<file path="src/rtl/z80_bitop_pkg.sv">
// Shared types and constants for the Z80 BIT/RES/SET memory-operand sequencer.
package z80_bitop_pkg;

    typedef enum logic [1:0] {
        OP_NONE = 2'b00,
        OP_BIT  = 2'b01,
        OP_RES  = 2'b10,
        OP_SET  = 2'b11
    } op_e;

    typedef enum logic [1:0] {
        MODE_HL  = 2'b00,
        MODE_IX  = 2'b01,
        MODE_IY  = 2'b10,
        MODE_BAD = 2'b11
    } mode_e;

    typedef enum logic [2:0] {
        IDLE,
        EADDR,
        READ,
        MODIFY,
        WRITE,
        FINISH
    } state_e;

    localparam logic [4:0] TC_BIT_HL  = 5'd12;
    localparam logic [4:0] TC_RMW_HL  = 5'd15;
    localparam logic [4:0] TC_BIT_IDX = 5'd20;
    localparam logic [4:0] TC_RMW_IDX = 5'd23;

    localparam int FLAG_S  = 7;
    localparam int FLAG_Z  = 6;
    localparam int FLAG_Y  = 5;
    localparam int FLAG_H  = 4;
    localparam int FLAG_X  = 3;
    localparam int FLAG_PV = 2;
    localparam int FLAG_N  = 1;
    localparam int FLAG_C  = 0;

    function automatic logic [4:0] tcycles_for(input op_e op, input logic indexed);
        logic [4:0] tc;
        if (op == OP_BIT) tc = indexed ? TC_BIT_IDX : TC_BIT_HL;
        else              tc = indexed ? TC_RMW_IDX : TC_RMW_HL;
        return tc;
    endfunction

endpackage

</file>
<file path="src/rtl/z80_bitop_alu.sv">
// Combinational bit test/reset/set unit: produces the write-back byte and the BIT flags.
module z80_bitop_alu
    import z80_bitop_pkg::*;
(
    input  op_e         op,
    input  logic [2:0]  bitnum,
    input  logic [7:0]  data,
    input  logic [7:0]  f_in,
    input  logic [15:0] ea,
    input  logic        indexed,
    output logic [7:0]  wdata,
    output logic [7:0]  f_out
);

    logic unused_ea_bits;
    assign unused_ea_bits = ^{ea[15:14], ea[12], ea[10:0]};

    // Undocumented flag bits 5/3 leak the high address byte on indexed forms.
    always_comb begin
        wdata = data;
        f_out = f_in;
        case (op)
            OP_BIT: begin
                f_out[FLAG_S]  = (bitnum == 3'd7) & data[7];
                f_out[FLAG_Z]  = ~data[bitnum];
                f_out[FLAG_PV] = ~data[bitnum];
                f_out[FLAG_H]  = 1'b1;
                f_out[FLAG_N]  = 1'b0;
                if (indexed) begin
                    f_out[FLAG_Y] = ea[13];
                    f_out[FLAG_X] = ea[11];
                end
            end
            OP_RES:  wdata[bitnum] = 1'b0;
            OP_SET:  wdata[bitnum] = 1'b1;
            default: ;
        endcase
    end

endmodule

</file>
<file path="src/rtl/z80_bitop_mem_seq.sv">
// Sequencer for BIT/RES/SET b,(HL)/(IX+d)/(IY+d): address calc, bus read,
// modify, bus write, with per-access wait timeout.
module z80_bitop_mem_seq
    import z80_bitop_pkg::*;
#(
    parameter bit INDEXED_EN = 1'b1,
    parameter int WAIT_MAX   = 15
) (
    input  logic        clk,
    input  logic        reset_n,
    input  logic        start,
    input  logic [1:0]  op,
    input  logic [2:0]  bitnum,
    input  logic [1:0]  mode,
    input  logic [7:0]  disp,
    input  logic [15:0] hl,
    input  logic [15:0] ix,
    input  logic [15:0] iy,
    input  logic [7:0]  f_in,
    output logic        mem_rd_req,
    output logic        mem_wr_req,
    output logic [15:0] mem_addr,
    output logic [7:0]  mem_wdata,
    input  logic [7:0]  mem_rdata,
    input  logic        mem_ack,
    output logic        busy,
    output logic        done,
    output logic        err,
    output logic [7:0]  f_out,
    output logic [4:0]  tcycles
);

    localparam int WW = (WAIT_MAX < 2) ? 1 : $clog2(WAIT_MAX + 1);

    state_e        state, next_state;
    op_e           op_r;
    logic [2:0]    bitnum_r;
    logic          indexed_r;
    logic [7:0]    disp_r;
    logic [7:0]    f_in_r;
    logic [15:0]   ea_r;
    logic [7:0]    rdata_r;
    logic [7:0]    wdata_r;
    logic [7:0]    f_out_r;
    logic [4:0]    tcycles_r;
    logic [WW-1:0] wait_cnt;
    logic          err_r;

    logic          legal, accept, reject, timeout;
    logic [15:0]   base_sel;
    logic [7:0]    alu_wdata, alu_f_out;

    assign legal   = (op != OP_NONE) && (mode != MODE_BAD) && (INDEXED_EN || mode == MODE_HL);
    assign accept  = (state == IDLE) && start && legal;
    assign reject  = (state == IDLE) && start && !legal;
    assign timeout = !mem_ack && (wait_cnt == WW'(WAIT_MAX - 1));

    always_comb begin
        base_sel = hl;
        case (mode)
            MODE_IX: base_sel = ix;
            MODE_IY: base_sel = iy;
            default: base_sel = hl;
        endcase
    end

    z80_bitop_alu u_alu (
        .op      (op_r),
        .bitnum  (bitnum_r),
        .data    (rdata_r),
        .f_in    (f_in_r),
        .ea      (ea_r),
        .indexed (indexed_r),
        .wdata   (alu_wdata),
        .f_out   (alu_f_out)
    );

    always_ff @(posedge clk) begin
        if (!reset_n) state <= IDLE;
        else          state <= next_state;
    end

    always_comb begin
        next_state = state;
        busy       = 1'b0;
        done       = 1'b0;
        mem_rd_req = 1'b0;
        mem_wr_req = 1'b0;
        case (state)
            IDLE: begin
                if (accept) next_state = (mode != MODE_HL) ? EADDR : READ;
            end
            EADDR: begin
                busy       = 1'b1;
                next_state = READ;
            end
            READ: begin
                busy       = 1'b1;
                mem_rd_req = 1'b1;
                if (mem_ack)      next_state = MODIFY;
                else if (timeout) next_state = IDLE;
            end
            MODIFY: begin
                busy       = 1'b1;
                next_state = (op_r == OP_BIT) ? FINISH : WRITE;
            end
            WRITE: begin
                busy       = 1'b1;
                mem_wr_req = 1'b1;
                if (mem_ack)      next_state = FINISH;
                else if (timeout) next_state = IDLE;
            end
            FINISH: begin
                done       = 1'b1;
                next_state = IDLE;
            end
            default: next_state = IDLE;
        endcase
    end

    // f_out only moves on a completed instruction, so aborts leave it untouched.
    always_ff @(posedge clk) begin
        if (!reset_n) begin
            op_r      <= OP_NONE;
            bitnum_r  <= '0;
            indexed_r <= 1'b0;
            disp_r    <= '0;
            f_in_r    <= '0;
            ea_r      <= '0;
            rdata_r   <= '0;
            wdata_r   <= '0;
            f_out_r   <= '0;
            tcycles_r <= '0;
            wait_cnt  <= '0;
            err_r     <= 1'b0;
        end else begin
            err_r <= 1'b0;
            case (state)
                IDLE: begin
                    if (accept) begin
                        op_r      <= op_e'(op);
                        bitnum_r  <= bitnum;
                        indexed_r <= (mode != MODE_HL);
                        disp_r    <= disp;
                        f_in_r    <= f_in;
                        ea_r      <= base_sel;
                        tcycles_r <= tcycles_for(op_e'(op), mode != MODE_HL);
                        wait_cnt  <= '0;
                    end else if (reject) begin
                        err_r <= 1'b1;
                    end
                end
                EADDR: begin
                    ea_r     <= ea_r + {{8{disp_r[7]}}, disp_r};
                    wait_cnt <= '0;
                end
                READ: begin
                    if (mem_ack) begin
                        rdata_r  <= mem_rdata;
                        wait_cnt <= '0;
                    end else if (timeout) begin
                        err_r    <= 1'b1;
                        wait_cnt <= '0;
                    end else begin
                        wait_cnt <= wait_cnt + 1'b1;
                    end
                end
                MODIFY: begin
                    wait_cnt <= '0;
                    if (op_r == OP_BIT) f_out_r <= alu_f_out;
                    else                wdata_r <= alu_wdata;
                end
                WRITE: begin
                    if (mem_ack) begin
                        f_out_r  <= f_in_r;
                        wait_cnt <= '0;
                    end else if (timeout) begin
                        err_r    <= 1'b1;
                        wait_cnt <= '0;
                    end else begin
                        wait_cnt <= wait_cnt + 1'b1;
                    end
                end
                default: ;
            endcase
        end
    end

    assign mem_addr  = ea_r;
    assign mem_wdata = wdata_r;
    assign f_out     = f_out_r;
    assign tcycles   = tcycles_r;
    assign err       = err_r;

endmodule

</file>
<file path="config.mk">
export PLATFORM = ihp-sg13g2
export DESIGN_NAME = z80_bitop_mem_seq
export DESIGN_NICKNAME = d
export VERILOG_FILES = /design/src/rtl/z80_bitop_pkg.sv /design/src/rtl/z80_bitop_alu.sv /design/src/rtl/z80_bitop_mem_seq.sv
export SDC_FILE = /design/constraint.sdc
export NUM_CORES = 1
export LEC_CHECK = 0
export BUFFER_PORTS_ARGS = -buffer_cell sg13g2_buf_2
export CORE_MARGIN = 17
export CORE_UTILIZATION = 39
export CTS_BUF_LIST = sg13g2_buf_8
export DETAILED_ROUTE_END_ITERATION = 12
export PLACE_DENSITY = 0.62
export SYNTH_ARGS = -nofsm -noshare
export SYNTH_HDL_FRONTEND = slang
export SYNTH_SLANG_ARGS = --single-unit
</file>
<file path="constraint.sdc">
create_clock -name clk -period 1.2 [get_ports clk]
set_input_delay 0.06 -clock clk [delete_from_list [all_inputs] [get_ports clk]]
set_output_delay 0.06 -clock clk [all_outputs]
set_load 0.02 [all_outputs]
</file>
; ---- Word level (Yosys, flattened, before mapping)
; Cells that the tools add are included.
[totals]
ff_bits = 75
input_bits = 83
output_inout_bits = 42
word_cells = 99
[op_classes]
addsub = 2
order_cmp = 2
eq_ne = 17
mux = 36
n_bitwise = 6
reduce_logical = 23
[op_table]
columns = operator, n
row1 = $pmux 16 s2, 2
row2 = $pmux 8 s2, 2
row3 = $add 16x16->16, 1
row4 = $mux 16, 1
row5 = $mux 8, 2
row6 = $mux 5, 3
row7 = $pmux 3 s5, 1
row8 = $mux 1, 13
row9 = $mux 3, 4
row10 = $mux 4, 3
row11 = $pmux 4 s3, 1
row12 = $reduce_and 2->1, 5
row13 = $eq 3x3->1 const B, 3
row14 = $and 8x8->8, 1
row15 = $ne 2x2->1 const B, 4
row16 = $not 8->8, 1
row17 = $or 8x8->8, 1
row18 = $reduce_bool 2->1, 4
row19 = $eq 2x1->1 const B, 3
row20 = $eq 2x2->1 const B, 3
row21 = $eq 3x2->1 const B, 2
row22 = $logic_and 1x1->1, 6
row23 = $add 4x1->4 const B, 1
row24 = $eq 4x4->1 const B, 1
row25 = 15 further kinds, 18

; ---- Depth between registers and ports, before layout
; Gate-level depths: netlist of the first run.
[depth]
word_depth = 7
depth_mapped = 9

; ---- Cells and area by module
; From an unflattened synthesis of the first run, not the netlist that was laid out.
[hier_totals]
hier_cells = 609
hier_area_um2 = 8833.9
[modules_own_cells]
columns = mod, instances, cells_each, area_per_inst_um2, seq_area_each_um2
row1 = z80_bitop_mem_seq, 1, 565, 8229.7, 3576.2
row2 = z80_bitop_alu, 1, 44, 604.2, 0.0

; ---- Worst setup path after synthesis of the first run
; OpenSTA, ideal clock, no wires.
[synth_path]
path_type = flip-flop to flip-flop
start = reg ea_r[0], in the netlist mem_addr[0]
end = reg ea_r[12], in the netlist mem_addr[12]
arrival_time_ps = 1163
required_time_ps = 1061
setup_slack_ps = -102
stages_incl_launch_ff = 9
path_buffers = 1
path_cell_list = dfrbpq_1 a22oi_1 o21ai_1 a22oi_1 nor2_2 buf_8 mux2_1 xnor2_1 a221oi_1
[synth_via]
elab_chain_cells = 2
[synth_lines]
columns = element, line_no
row1 = from (decl), z80_bitop_mem_seq.sv:41  ; logic [15:0] ea_r;
row2 = from (signal assigned), z80_bitop_mem_seq.sv:146  ; ea_r <= base_sel;
row3 = from (signal assigned), z80_bitop_mem_seq.sv:154  ; ea_r <= ea_r + {{8{disp_r[7]}}, disp_r};
row4 = $add 16x16->16, z80_bitop_mem_seq.sv:154
row5 = $pmux 16 s2, z80_bitop_mem_seq.sv:138  ; case (state)
; No other way between the ends.
; A chain may end at the register's enable or synchronous reset.

; ---- Final worst setup path of the first run
[layout_path]
start = reg disp_r[3]
end = reg ea_r[13], in the netlist mem_addr[13]
[layout_via]
elab_chain_cells = 2
[layout_lines]
columns = element, line_no
row1 = from (decl), z80_bitop_mem_seq.sv:39  ; logic [7:0] disp_r;
row2 = from (signal assigned), z80_bitop_mem_seq.sv:144  ; disp_r <= disp;
row3 = $add 16x16->16, z80_bitop_mem_seq.sv:154
row4 = $pmux 16 s2, z80_bitop_mem_seq.sv:138
; No other way between the ends.

==> results.ini, run 1 <==
[status]
status = complete, but fails checks
violations = max-fanout violations, negative setup slack

[min_path]
worstHoldPathType = primary input to register
holdPathStages = 3
hold-path-endpoint = f_in_r[2]$_SDFFE_PN0P_
min_from = f_in[2]

[critical_path]
slowest_delay_ns = 0.21
rr_worst_depth = 9
crit_slowest_cell = dfrbpq_1
cp-start-kind = register
crit_arrival_ns = 1.39
worst_setup_path_end_kind = register
cp_cell_sequence = a22oi_1 -> o21ai_1 -> a22oi_1 -> nor2_2 -> buf_8 -> buf_1 -> mux2_1 -> xor2_1 -> o21ai_1
rrSetupSlack_ns = -0.09
r2r_start = disp_r[3]$_SDFFE_PN0P_
required_ns = 1.30
reg2reg_to = mem_addr[13]$_SDFFE_PN0P_
crit_fanout = 6
crit_type = register to register

[pwr]
power_frac_clock = 0.277
p_sw_w = 0.00144
power_frac_comb = 0.174
p_seq_frac = 0.549
netSwitchingFraction = 0.220
p_total_w = 0.00655
p_int_w = 0.00510
ir_worst_vdd_v = 0.00920
powerDensity_nw_per_um2 = 568
leakage_nw = 665

[floorplanning]
ioPinCount = 125
die_h_um = 183
dieArea_um2 = 33400
rows = 38
coreArea_um2 = 21300
start_util = 0.405
taps = 0
fp.dieW_um = 183

[sta]
fanout_violations = 1
max_freq_mhz = 774
slew_headroom = 0.894
post-route-period-util = 1.08
skew_ns = 0.00513
drv_slew = 0
setup_viol = 10
rsz0062_at_grt = yes
setup_ws_ns = -0.0921
hold_violations = 0
fin_hold_ws_ns = 0.00554
min_period_ns = 1.29
worstMarginPinSlew_ns = 0.265
setup_tns_ns = -0.413

[global_routing]
grt_overflow = 0
grt_start_max_net_pins = 17
grtUsageTotal = 0.0826
antenna_found_initial = 0
grt_pass1_vias = 5029
grt_first_pass_wirelength_um = 32100

[place]
dp.cells = 839
io_buffers = 124
place_ws_ns = -0.0963
gp_congestion = 0.513
dp_hpwl_um = 16400

[job]
max_cap_viol_count = 0

[clock_network]
cts.sinks = 73
root_buffer = buf_8
cts-htree-levels = 4
clockBufferDepth = 2
cts_tree = built
path_clk_slew_ns = 0.03
worstSkewPairLatency_ns = 0.23
numCtsBuffers = 17

[synthesis]
synth_ff_type = dfrbpq_1
yosys_warnings = 1
syn-cell-area_um2 = 8620
seq_area_frac_synth = 0.415
postSynthCellCount = 593
synth_cell_type_count = 37
ys_ff_latch = 73
syn_area_per_cell_um2 = 14.5

[drt]
drc_errors = 0
vias_per_cell = 5.29
wirelength_um = 20100
first_pass_iters = 4
detail_route.wl_per_cell_um = 22.4
ant_nets = 0
drtIter0Drc = 235
num_vias = 4752

[cells_and_area]
synthToLayoutAreaGrowth_pct = 33.7
insertedDiodeCount = 0
multi_input_area_um2 = 4470
fillers = 1276
final_nets = 968
seq_area_um2 = 3590
fin_cells = 898
drive_gt1_frac = 0.203

==> worst max path at each step <==
stage	from	end	slack (ns)	depth (start not counted)
after floorplan	mem_addr[0]$_SDFFE_PN0P_	mem_addr[12]$_SDFFE_PN0P_	-0.04	8
after global placement	disp_r[0]$_SDFFE_PN0P_	mem_addr[12]$_SDFFE_PN0P_	-0.05	8
after detailed placement	disp_r[1]$_SDFFE_PN0P_	mem_addr[10]$_SDFFE_PN0P_	-0.1	8
after CTS	disp_r[0]$_SDFFE_PN0P_	mem_addr[10]$_SDFFE_PN0P_	-0.09	8
after global routing	disp_r[1]$_SDFFE_PN0P_	mem_addr[10]$_SDFFE_PN0P_	-0.22	8
final	disp_r[3]$_SDFFE_PN0P_	mem_addr[13]$_SDFFE_PN0P_	-0.09	9
==> metal layers <==
layer	track usage	vias up	routed length [µm]	part of all wire
Metal5	0	-	0	0
Metal4	0.00228	0	437	0.022
Metal3	0.121	82	7920	0.39
Metal2	0.219	2066	11800	0.58
Metal1	-	2604	-	-
==> critical path, delay by kind of cell, from the launching register on <==
family / cells / cell delay, ns
xor gates and xnor gates: 1 / 0.10
DFF: 1 / 0.21
and+or+nand+nor: 1 / 0.09
AOI/OAI and AO/OA: 4 / 0.43
muxes: 1 / 0.16
buffers and inverters: 2 / 0.17
==> registers in the layout (all words and copies together), names as in the netlist <==
name,cells
mem_addr,16
disp_r,8
f_in_r,8
f_out,8
mem_wdata,8
rdata_r,8
wait_cnt,4
bitnum_r,3
state,3
tcycles,3
op_r,2
err,1
indexed_r,1
==> cells in the final DEF (no fill, tap or decap), drive strengths merged, types with 6 or more instances in the layout <==
cell type    count
a22oi           11
a221oi           6
nor3            16
xnor2           13
o21ai           48
or2              6
nor2b           17
mux2            34
nand2b          24
buf            247
nor2            55
xor2             6
dfrbpq          73
nand3           21
inv             31
a21oi           78
nand2           90
dlygate4sd3     21
and2             6
tiehi           73
==> stage by stage <==
stage	util	instance area [µm²]
2_1_floorplan	-	9160
3_3_place_gp	0.499	10600
3_5_place_dp	0.499	10600
4_1_cts	0.536	11400
5_1_grt	0.541	11500
6_report	0.541	11500
==> Yosys cell counts (4+ instances only) <==
| cell | number | area [µm²] |
|---|---|---|
| nor3_1 | 14 | 127 |
| xnor2_1 | 13 | 189 |
| buf_8 | 4 | 94.3 |
| dfrbpq_1 | 73 | 3580 |
| or2_1 | 6 | 54.4 |
| mux2_1 | 34 | 617 |
| a21o_1 | 5 | 63.5 |
| nand2_1 | 89 | 646 |
| nand3_1 | 21 | 191 |
| nand4_1 | 5 | 54.4 |
| buf_1 | 24 | 174 |
| a221oi_1 | 6 | 87.1 |
| a22oi_1 | 11 | 119 |
| buf_4 | 5 | 72.6 |
| and2_1 | 6 | 54.4 |
| inv_1 | 14 | 76.2 |
| o21ai_1 | 48 | 435 |
| buf_2 | 17 | 154 |
| nand2b_1 | 23 | 209 |
| nor2_1 | 54 | 392 |
| nor2b_1 | 14 | 127 |
| xor2_1 | 6 | 87.1 |
| a21oi_1 | 78 | 708 |
==> kinds of logic after synthesis <==
| group | Yosys count | share of synthesized area |
|---|---|---|
| DFF | 73 | 0.415 |
| other | 1 | 0.000842 |
| xor gates and xnor gates | 19 | 0.0320 |
| AOI/OAI and AO/OA | 148 | 0.164 |
| buffers and inverters | 66 | 0.0680 |
| muxes | 35 | 0.0760 |
| and+or+nand+nor | 251 | 0.244 |
==> power groups by stage <==
stage          clock, W  sequential [W]  combinational (W)
2_1_floorplan         0         0.00365           0.000659
3_3_place_gp          0         0.00362            0.00106
3_5_place_dp          0         0.00363            0.00108
4_1_cts         0.00185         0.00360            0.00112
5_1_grt         0.00195         0.00361            0.00127
6_report        0.00181         0.00359            0.00114
==> area by class of cell <==
class	instances	area share
sequential	73	0.311
timing repair buffer	251	0.205
clock buffer	17	0.0348
inverter	16	0.00787
multi-input combinational	453	0.388
clock inverter	15	0.00709
tie	73	0.0460
==> what timing repair did <==
item	CTS	global route
resized for setup	1	6
hold buffers	18	3
setup endpoints to repair	10	36
endpoints found under the hold margin	18	3
setup buffers	1	5
pin swaps	3	2
Note: power is estimated with default switching activity, not from simulation.
==> run 2, diff against run 1 <==
--- a/config.mk
+++ b/config.mk
@@ -6,11 +6,14 @@
 export NUM_CORES = 1
 export LEC_CHECK = 0
 export BUFFER_PORTS_ARGS = -buffer_cell sg13g2_buf_2
+export CAP_MARGIN = 0
 export CORE_MARGIN = 17
 export CORE_UTILIZATION = 39
 export CTS_BUF_LIST = sg13g2_buf_8
 export DETAILED_ROUTE_END_ITERATION = 12
 export PLACE_DENSITY = 0.62
+export RECOVER_POWER = 100
+export SLEW_MARGIN = 30
 export SYNTH_ARGS = -nofsm -noshare
 export SYNTH_HDL_FRONTEND = slang
 export SYNTH_SLANG_ARGS = --single-unit
==> run 2 against run 1 <==
The flow still finishes with violations (max-fanout violations, negative setup slack). Clock skew is 0.00060 ns higher. Power is 0.45% lower. Flip-flop and latch count stayed put. Fmax is 1.1% lower. Critical path depth stayed put. Register-to-register slack hardly changed. First-iteration DRC count is 7.7% lower. Critical endpoint unchanged. Highest routed layer unchanged.
==> results.ini, run 2 (same netlist as run 1, synthesis figures left out) <==
[status]
status = complete, but fails checks
violations = max-fanout violations, negative setup slack

[drt]
drtIter0Drc = 217
num_vias = 4735
detail_route.wl_per_cell_um = 22.4
first_pass_iters = 4
drc_errors = 0
ant_nets = 0
vias_per_cell = 5.27
wirelength_um = 20100

[floorplanning]
taps = 0
start_util = 0.405
coreArea_um2 = 21300
dieArea_um2 = 33400
rows = 38
ioPinCount = 125
die_h_um = 183
fp.dieW_um = 183

[job]
max_cap_viol_count = 0

[place]
dp_hpwl_um = 16400
gp_congestion = 0.513
place_ws_ns = -0.0963
io_buffers = 124

[critical_path]
cp-start-kind = register
crit_fanout = 6
crit_slowest_cell = dfrbpq_1
required_ns = 1.30
cp_cell_sequence = a22oi_1 -> o21ai_1 -> a22oi_1 -> nor2_2 -> buf_8 -> buf_1 -> mux2_1 -> xor2_1 -> o21ai_1
worstPathBufferInverterCount = 2
cpLargestDelayFamily = compound AO/OA/AOI/OAI gates
slowest_delay_ns = 0.21
worst_setup_path_end_kind = register
crit_type = register to register
crit_arrival_ns = 1.40

[sta]
max_freq_mhz = 766
min_period_ns = 1.31
skew_ns = 0.00573
setup_tns_ns = -0.619
slew_headroom = 0.890
post-route-period-util = 1.09
setup_ws_ns = -0.106
setup_viol = 17
rsz0062_at_grt = yes
hold_violations = 0
worstMarginPinSlew_ns = 0.277
fanout_violations = 1
drv_slew = 0

[global_routing]
grt_start_max_net_pins = 17
grt_pass1_vias = 5029
grtUsageTotal = 0.0826
antenna_found_initial = 0
grt_first_pass_wirelength_um = 32100
grt_overflow = 0

[cells_and_area]
synthToLayoutAreaGrowth_pct = 32.5
insertedDiodeCount = 0
largest_reg_flops = 16
final_util = 0.536
final_cell_mix = buf_1, buf_2, nand2_1
layout_commonest_cell = buf_1
drive_gt1_frac = 0.149
final_nets = 968

[clock_network]
cts_tree = built
worstSkewPairLatency_ns = 0.23
cts-htree-levels = 4
path_clk_slew_ns = 0.03
numCtsBuffers = 17
clockBufferDepth = 2
root_buffer = buf_8
cts.sinks = 73

[pwr]
leakage_nw = 662
ir_worst_vdd_v = 0.00889
powerDensity_nw_per_um2 = 571

[min_path]
worstHoldPathType = primary input to register

[run 2: layout make-up]
class / count / area, µm²
Sequential cell: 73 / 3590
Tie cell: 73 / 530
Clock inverter: 15 / 81.6
Timing Repair Buffer: 251 / 2270
Fill cell: 1301 / 9890
Clock buffer: 17 / 401
Multi-Input combinational cell: 453 / 4460
Inverter: 16 / 88.9
[run 2: final timing paths]
| path | from | to | slack (ns) | cells after the start |
|---|---|---|---|---|
| worst max-delay path | disp_r[3]$_SDFFE_PN0P_ | mem_addr[13]$_SDFFE_PN0P_ | -0.11 | 9 |
| worst min-delay path | f_in[2] | f_in_r[2]$_SDFFE_PN0P_ | 0.006 | 3 |
| worst min register to register | f_out[0]$_SDFFE_PN0P_ | f_out[0]$_SDFFE_PN0P_ | 0.30 | 2 |
| worst max register to register | disp_r[3]$_SDFFE_PN0P_ | mem_addr[13]$_SDFFE_PN0P_ | -0.11 | 9 |
[run 2: worst reg2reg max path: stages (launching register included)]
cell and delay [ns]:
dfrbpq_1 0.21, a22oi_1 0.12, o21ai_1 0.11, a22oi_1 0.11
nor2_2 0.10, buf_8 0.10, buf_1 0.07, mux2_1 0.16
xor2_1 0.10, o21ai_1 0.09
[run 2: what timing repair did]
action                                  4_1_cts  5_1_grt
pin swaps                                     3        2
setup buffers                                 1        5
hold buffers                                 18        3
resized for setup                             1        6
hold endpoints to repair                     18        3
endpoints found under the setup margin       10       36
[run 2: per-stage QoR]
stage          total power [W]  cells  instance area [µm²]  hold slack (ns)
2_1_floorplan          0.00431    665                 9160            0.166
5_1_grt                0.00681    898                11400          0.00337
4_1_cts                0.00656    890                11400         0.000925
3_3_place_gp           0.00468    839                10600            0.232
3_5_place_dp           0.00471    839                10600            0.234
6_report               0.00652    898                11400          0.00590
[run 2: where the power goes]
part	internal, W	total, W	switching [W]
Clock	0.00107	0.00181	0.000739
Combinational	0.000506	0.00112	0.000612
Sequential	0.00351	0.00359	0.0000840
[run 2: layer usage]
layer	part of all wire	routed length [µm]	GRT usage
Metal2	0.59	11900	0.219
Metal3	0.39	7890	0.121
Metal4	0.016	328	0.00228
Metal5	0	0	0
==> run 3, diff against run 2 <==
--- a/config.mk
+++ b/config.mk
@@ -8,12 +8,14 @@
 export BUFFER_PORTS_ARGS = -buffer_cell sg13g2_buf_2
 export CAP_MARGIN = 0
 export CORE_MARGIN = 17
-export CORE_UTILIZATION = 39
+export CORE_UTILIZATION = 40
 export CTS_BUF_LIST = sg13g2_buf_8
 export DETAILED_ROUTE_END_ITERATION = 12
-export PLACE_DENSITY = 0.62
+export PLACE_DENSITY = 0.63
 export RECOVER_POWER = 100
+export SETUP_SLACK_MARGIN = 0.5
 export SLEW_MARGIN = 30
 export SYNTH_ARGS = -nofsm -noshare
 export SYNTH_HDL_FRONTEND = slang
+export SYNTH_HIERARCHICAL = 1
 export SYNTH_SLANG_ARGS = --single-unit
==> run 3 against run 2 <==
The run still ends with max-fanout violations, negative setup slack unresolved. Flip-flop and latch count did not move. Worst hold slack better by 0.0049 ns. Power rose by 11%. Non-clock buffer count up 94. Clock power about the same. Critical endpoint is now mem_addr[5]$_SDFFE_PN0P_. Largest cell class unchanged.
==> results.ini, run 3 <==
[synthesis]
synthXorXnorAreaFrac = 0.0312
synth.area.top_cells = dfrbpq_1, mux2_1, nand2_1
synth_top_area_frac = 0.405
syn_area_per_cell_um2 = 14.5
seq_area_frac_synth = 0.405
synthTopCellsByCount = nand2_1, dfrbpq_1, a21oi_1, nor2_1, nand2b_1
syn-cell-area_um2 = 8830
yosys_warnings = 4
yosysTopAreaCell = dfrbpq_1
synth-simple-area-share = 0.274
postSynthCellCount = 609
synth_ff_type = dfrbpq_1
muxShareOfSynthArea = 0.0949
synth_comb_area_leader = simple AND/OR/NAND/NOR gates
ys_ff_latch = 73
synth.most_common_cell = nand2_1
synth_compound_area_frac = 0.133
synth_cell_type_count = 36

[clock_network]
clockBufferDepth = 2
worstSkewPairLatency_ns = 0.23
path_clk_slew_ns = 0.03
cts_tree = built
numCtsBuffers = 17
root_buffer = buf_8
cts-htree-levels = 4
cts.sinks = 73

[cells_and_area]
drive_gt1_frac = 0.371
largest_reg_flops = 16
final_nets = 1077
synthToLayoutAreaGrowth_pct = 63.2
fin_area_um2 = 14400
layout_commonest_cell = buf_1
final_util = 0.677
final_cell_mix = buf_1, buf_2, tiehi
insertedDiodeCount = 0

[sta]
skew_ns = 0.00632
worstMarginPinSlew_ns = 0.268
setup_viol = 29
fin_hold_ws_ns = 0.0108
setup_ws_ns = -0.324
min_period_ns = 1.52
max_freq_mhz = 656
drv_slew = 0
hold_violations = 0
rsz0062_at_grt = yes
fanout_violations = 1
post-route-period-util = 1.27
slew_headroom = 0.893

[global_routing]
grt_first_pass_wirelength_um = 36100
grtUsageTotal = 0.0930
grt_start_max_net_pins = 17
grt_overflow = 0
grt_pass1_vias = 5427
antenna_found_initial = 0

[drt]
ant_nets = 0
vias_per_cell = 5.42
first_pass_iters = 5
drc_errors = 0
wirelength_um = 23900
detail_route.wl_per_cell_um = 23.7
drtIter0Drc = 264
num_vias = 5461

[floorplanning]
fp.dieW_um = 183
taps = 0
rows = 38
coreArea_um2 = 21300
start_util = 0.415
dieArea_um2 = 33300
die_h_um = 183
ioPinCount = 125

[pwr]
powerDensity_nw_per_um2 = 500
ir_worst_vdd_v = 0.0105
leakage_nw = 557
p_total_w = 0.00720

[job]
max_cap_viol_count = 0

[place]
place_area_um2 = 11400
dp_hpwl_um = 17500
place_ws_ns = -0.275
io_buffers = 124
gp_congestion = 0.536

[critical_path]
crit_fanout = 2
cp-start-kind = register
crit_arrival_ns = 1.64
rr_worst_depth = 12
crit_type = register to register
required_ns = 1.31
worst_setup_path_end_kind = register

[min_path]
worstHoldPathType = primary input to register
holdPathStages = 3

[status]
violations = max-fanout violations, negative setup slack
status = complete, but fails checks

[run 3: through the flow]
step | setup TNS, ns | cells
finish | -3.24 | 1007
global route | -6.00 | 1007
CTS | -2.42 | 973
detailed placement | -4.20 | 882
global placement | -3.61 | 881
floorplan | -1.29 | 681
[run 3: critical path, cell delays in order (launching register included)]
cell	delay [ns]
dfrbpq_2	0.18
a22oi_1	0.08
or4_1	0.22
a221oi_1	0.18
buf_1	0.11
buf_1	0.07
buf_1	0.07
buf_1	0.07
buf_1	0.06
buf_1	0.07
a221oi_1	0.04
nor4_1	0.19
nor2_1	0.06
[run 3: area by class of cell]
class	instances	area (µm²)
Fill cell	1050	6890
Multi-Input combinational cell	469	5380
Timing Repair Buffer	345	4310
Sequential cell	73	3600
Tie cell	73	530
Clock buffer	17	401
Inverter	15	109
Clock inverter	15	81.6
[run 3: kinds of logic after synthesis]
kind of cell | Yosys count
muxes | 45
other | 1
DFF | 73
buffers and inverters | 66
and+or+nand+nor | 282
xor gates and xnor gates | 19
AOI/OAI and AO/OA | 123
[run 3: routing by layer]
| metal | vias to the layer above | GRT usage | wire [µm] |
|---|---|---|---|
| Metal1 | 2838 | - | - |
| Metal2 | 2480 | 0.250 | 13800 |
| Metal3 | 143 | 0.135 | 9380 |
| Metal4 | 0 | 0.000134 | 670 |
| Metal5 | - | 0 | 0 |
[run 3: report_power, final]
part / switching (W) / internal, W
clock network: 0.000739 / 0.00107
registers: 0.0000964 / 0.00350
logic: 0.000779 / 0.00102
[run 3: repair_timing]
item / CTS / global route
setup endpoints to repair: 89 / 91
hold endpoints to repair: 10 / 10
setup buffers: 49 / 24
gates resized for setup: 166 / 69
pin swaps: 66 / 42
hold buffers: 10 / 10
[run 3: path summary, 6_finish.rpt]
path         slack, ns                   endpoint                 startpoint
min               0.01     disp_r[5]$_SDFFE_PN0P_                    disp[5]
max              -0.32   mem_addr[5]$_SDFFE_PN0P_   mem_addr[0]$_SDFFE_PN0P_
min reg2reg       0.30  mem_wdata[5]$_SDFFE_PN0P_  mem_wdata[5]$_SDFFE_PN0P_
max reg2reg      -0.32   mem_addr[5]$_SDFFE_PN0P_   mem_addr[0]$_SDFFE_PN0P_
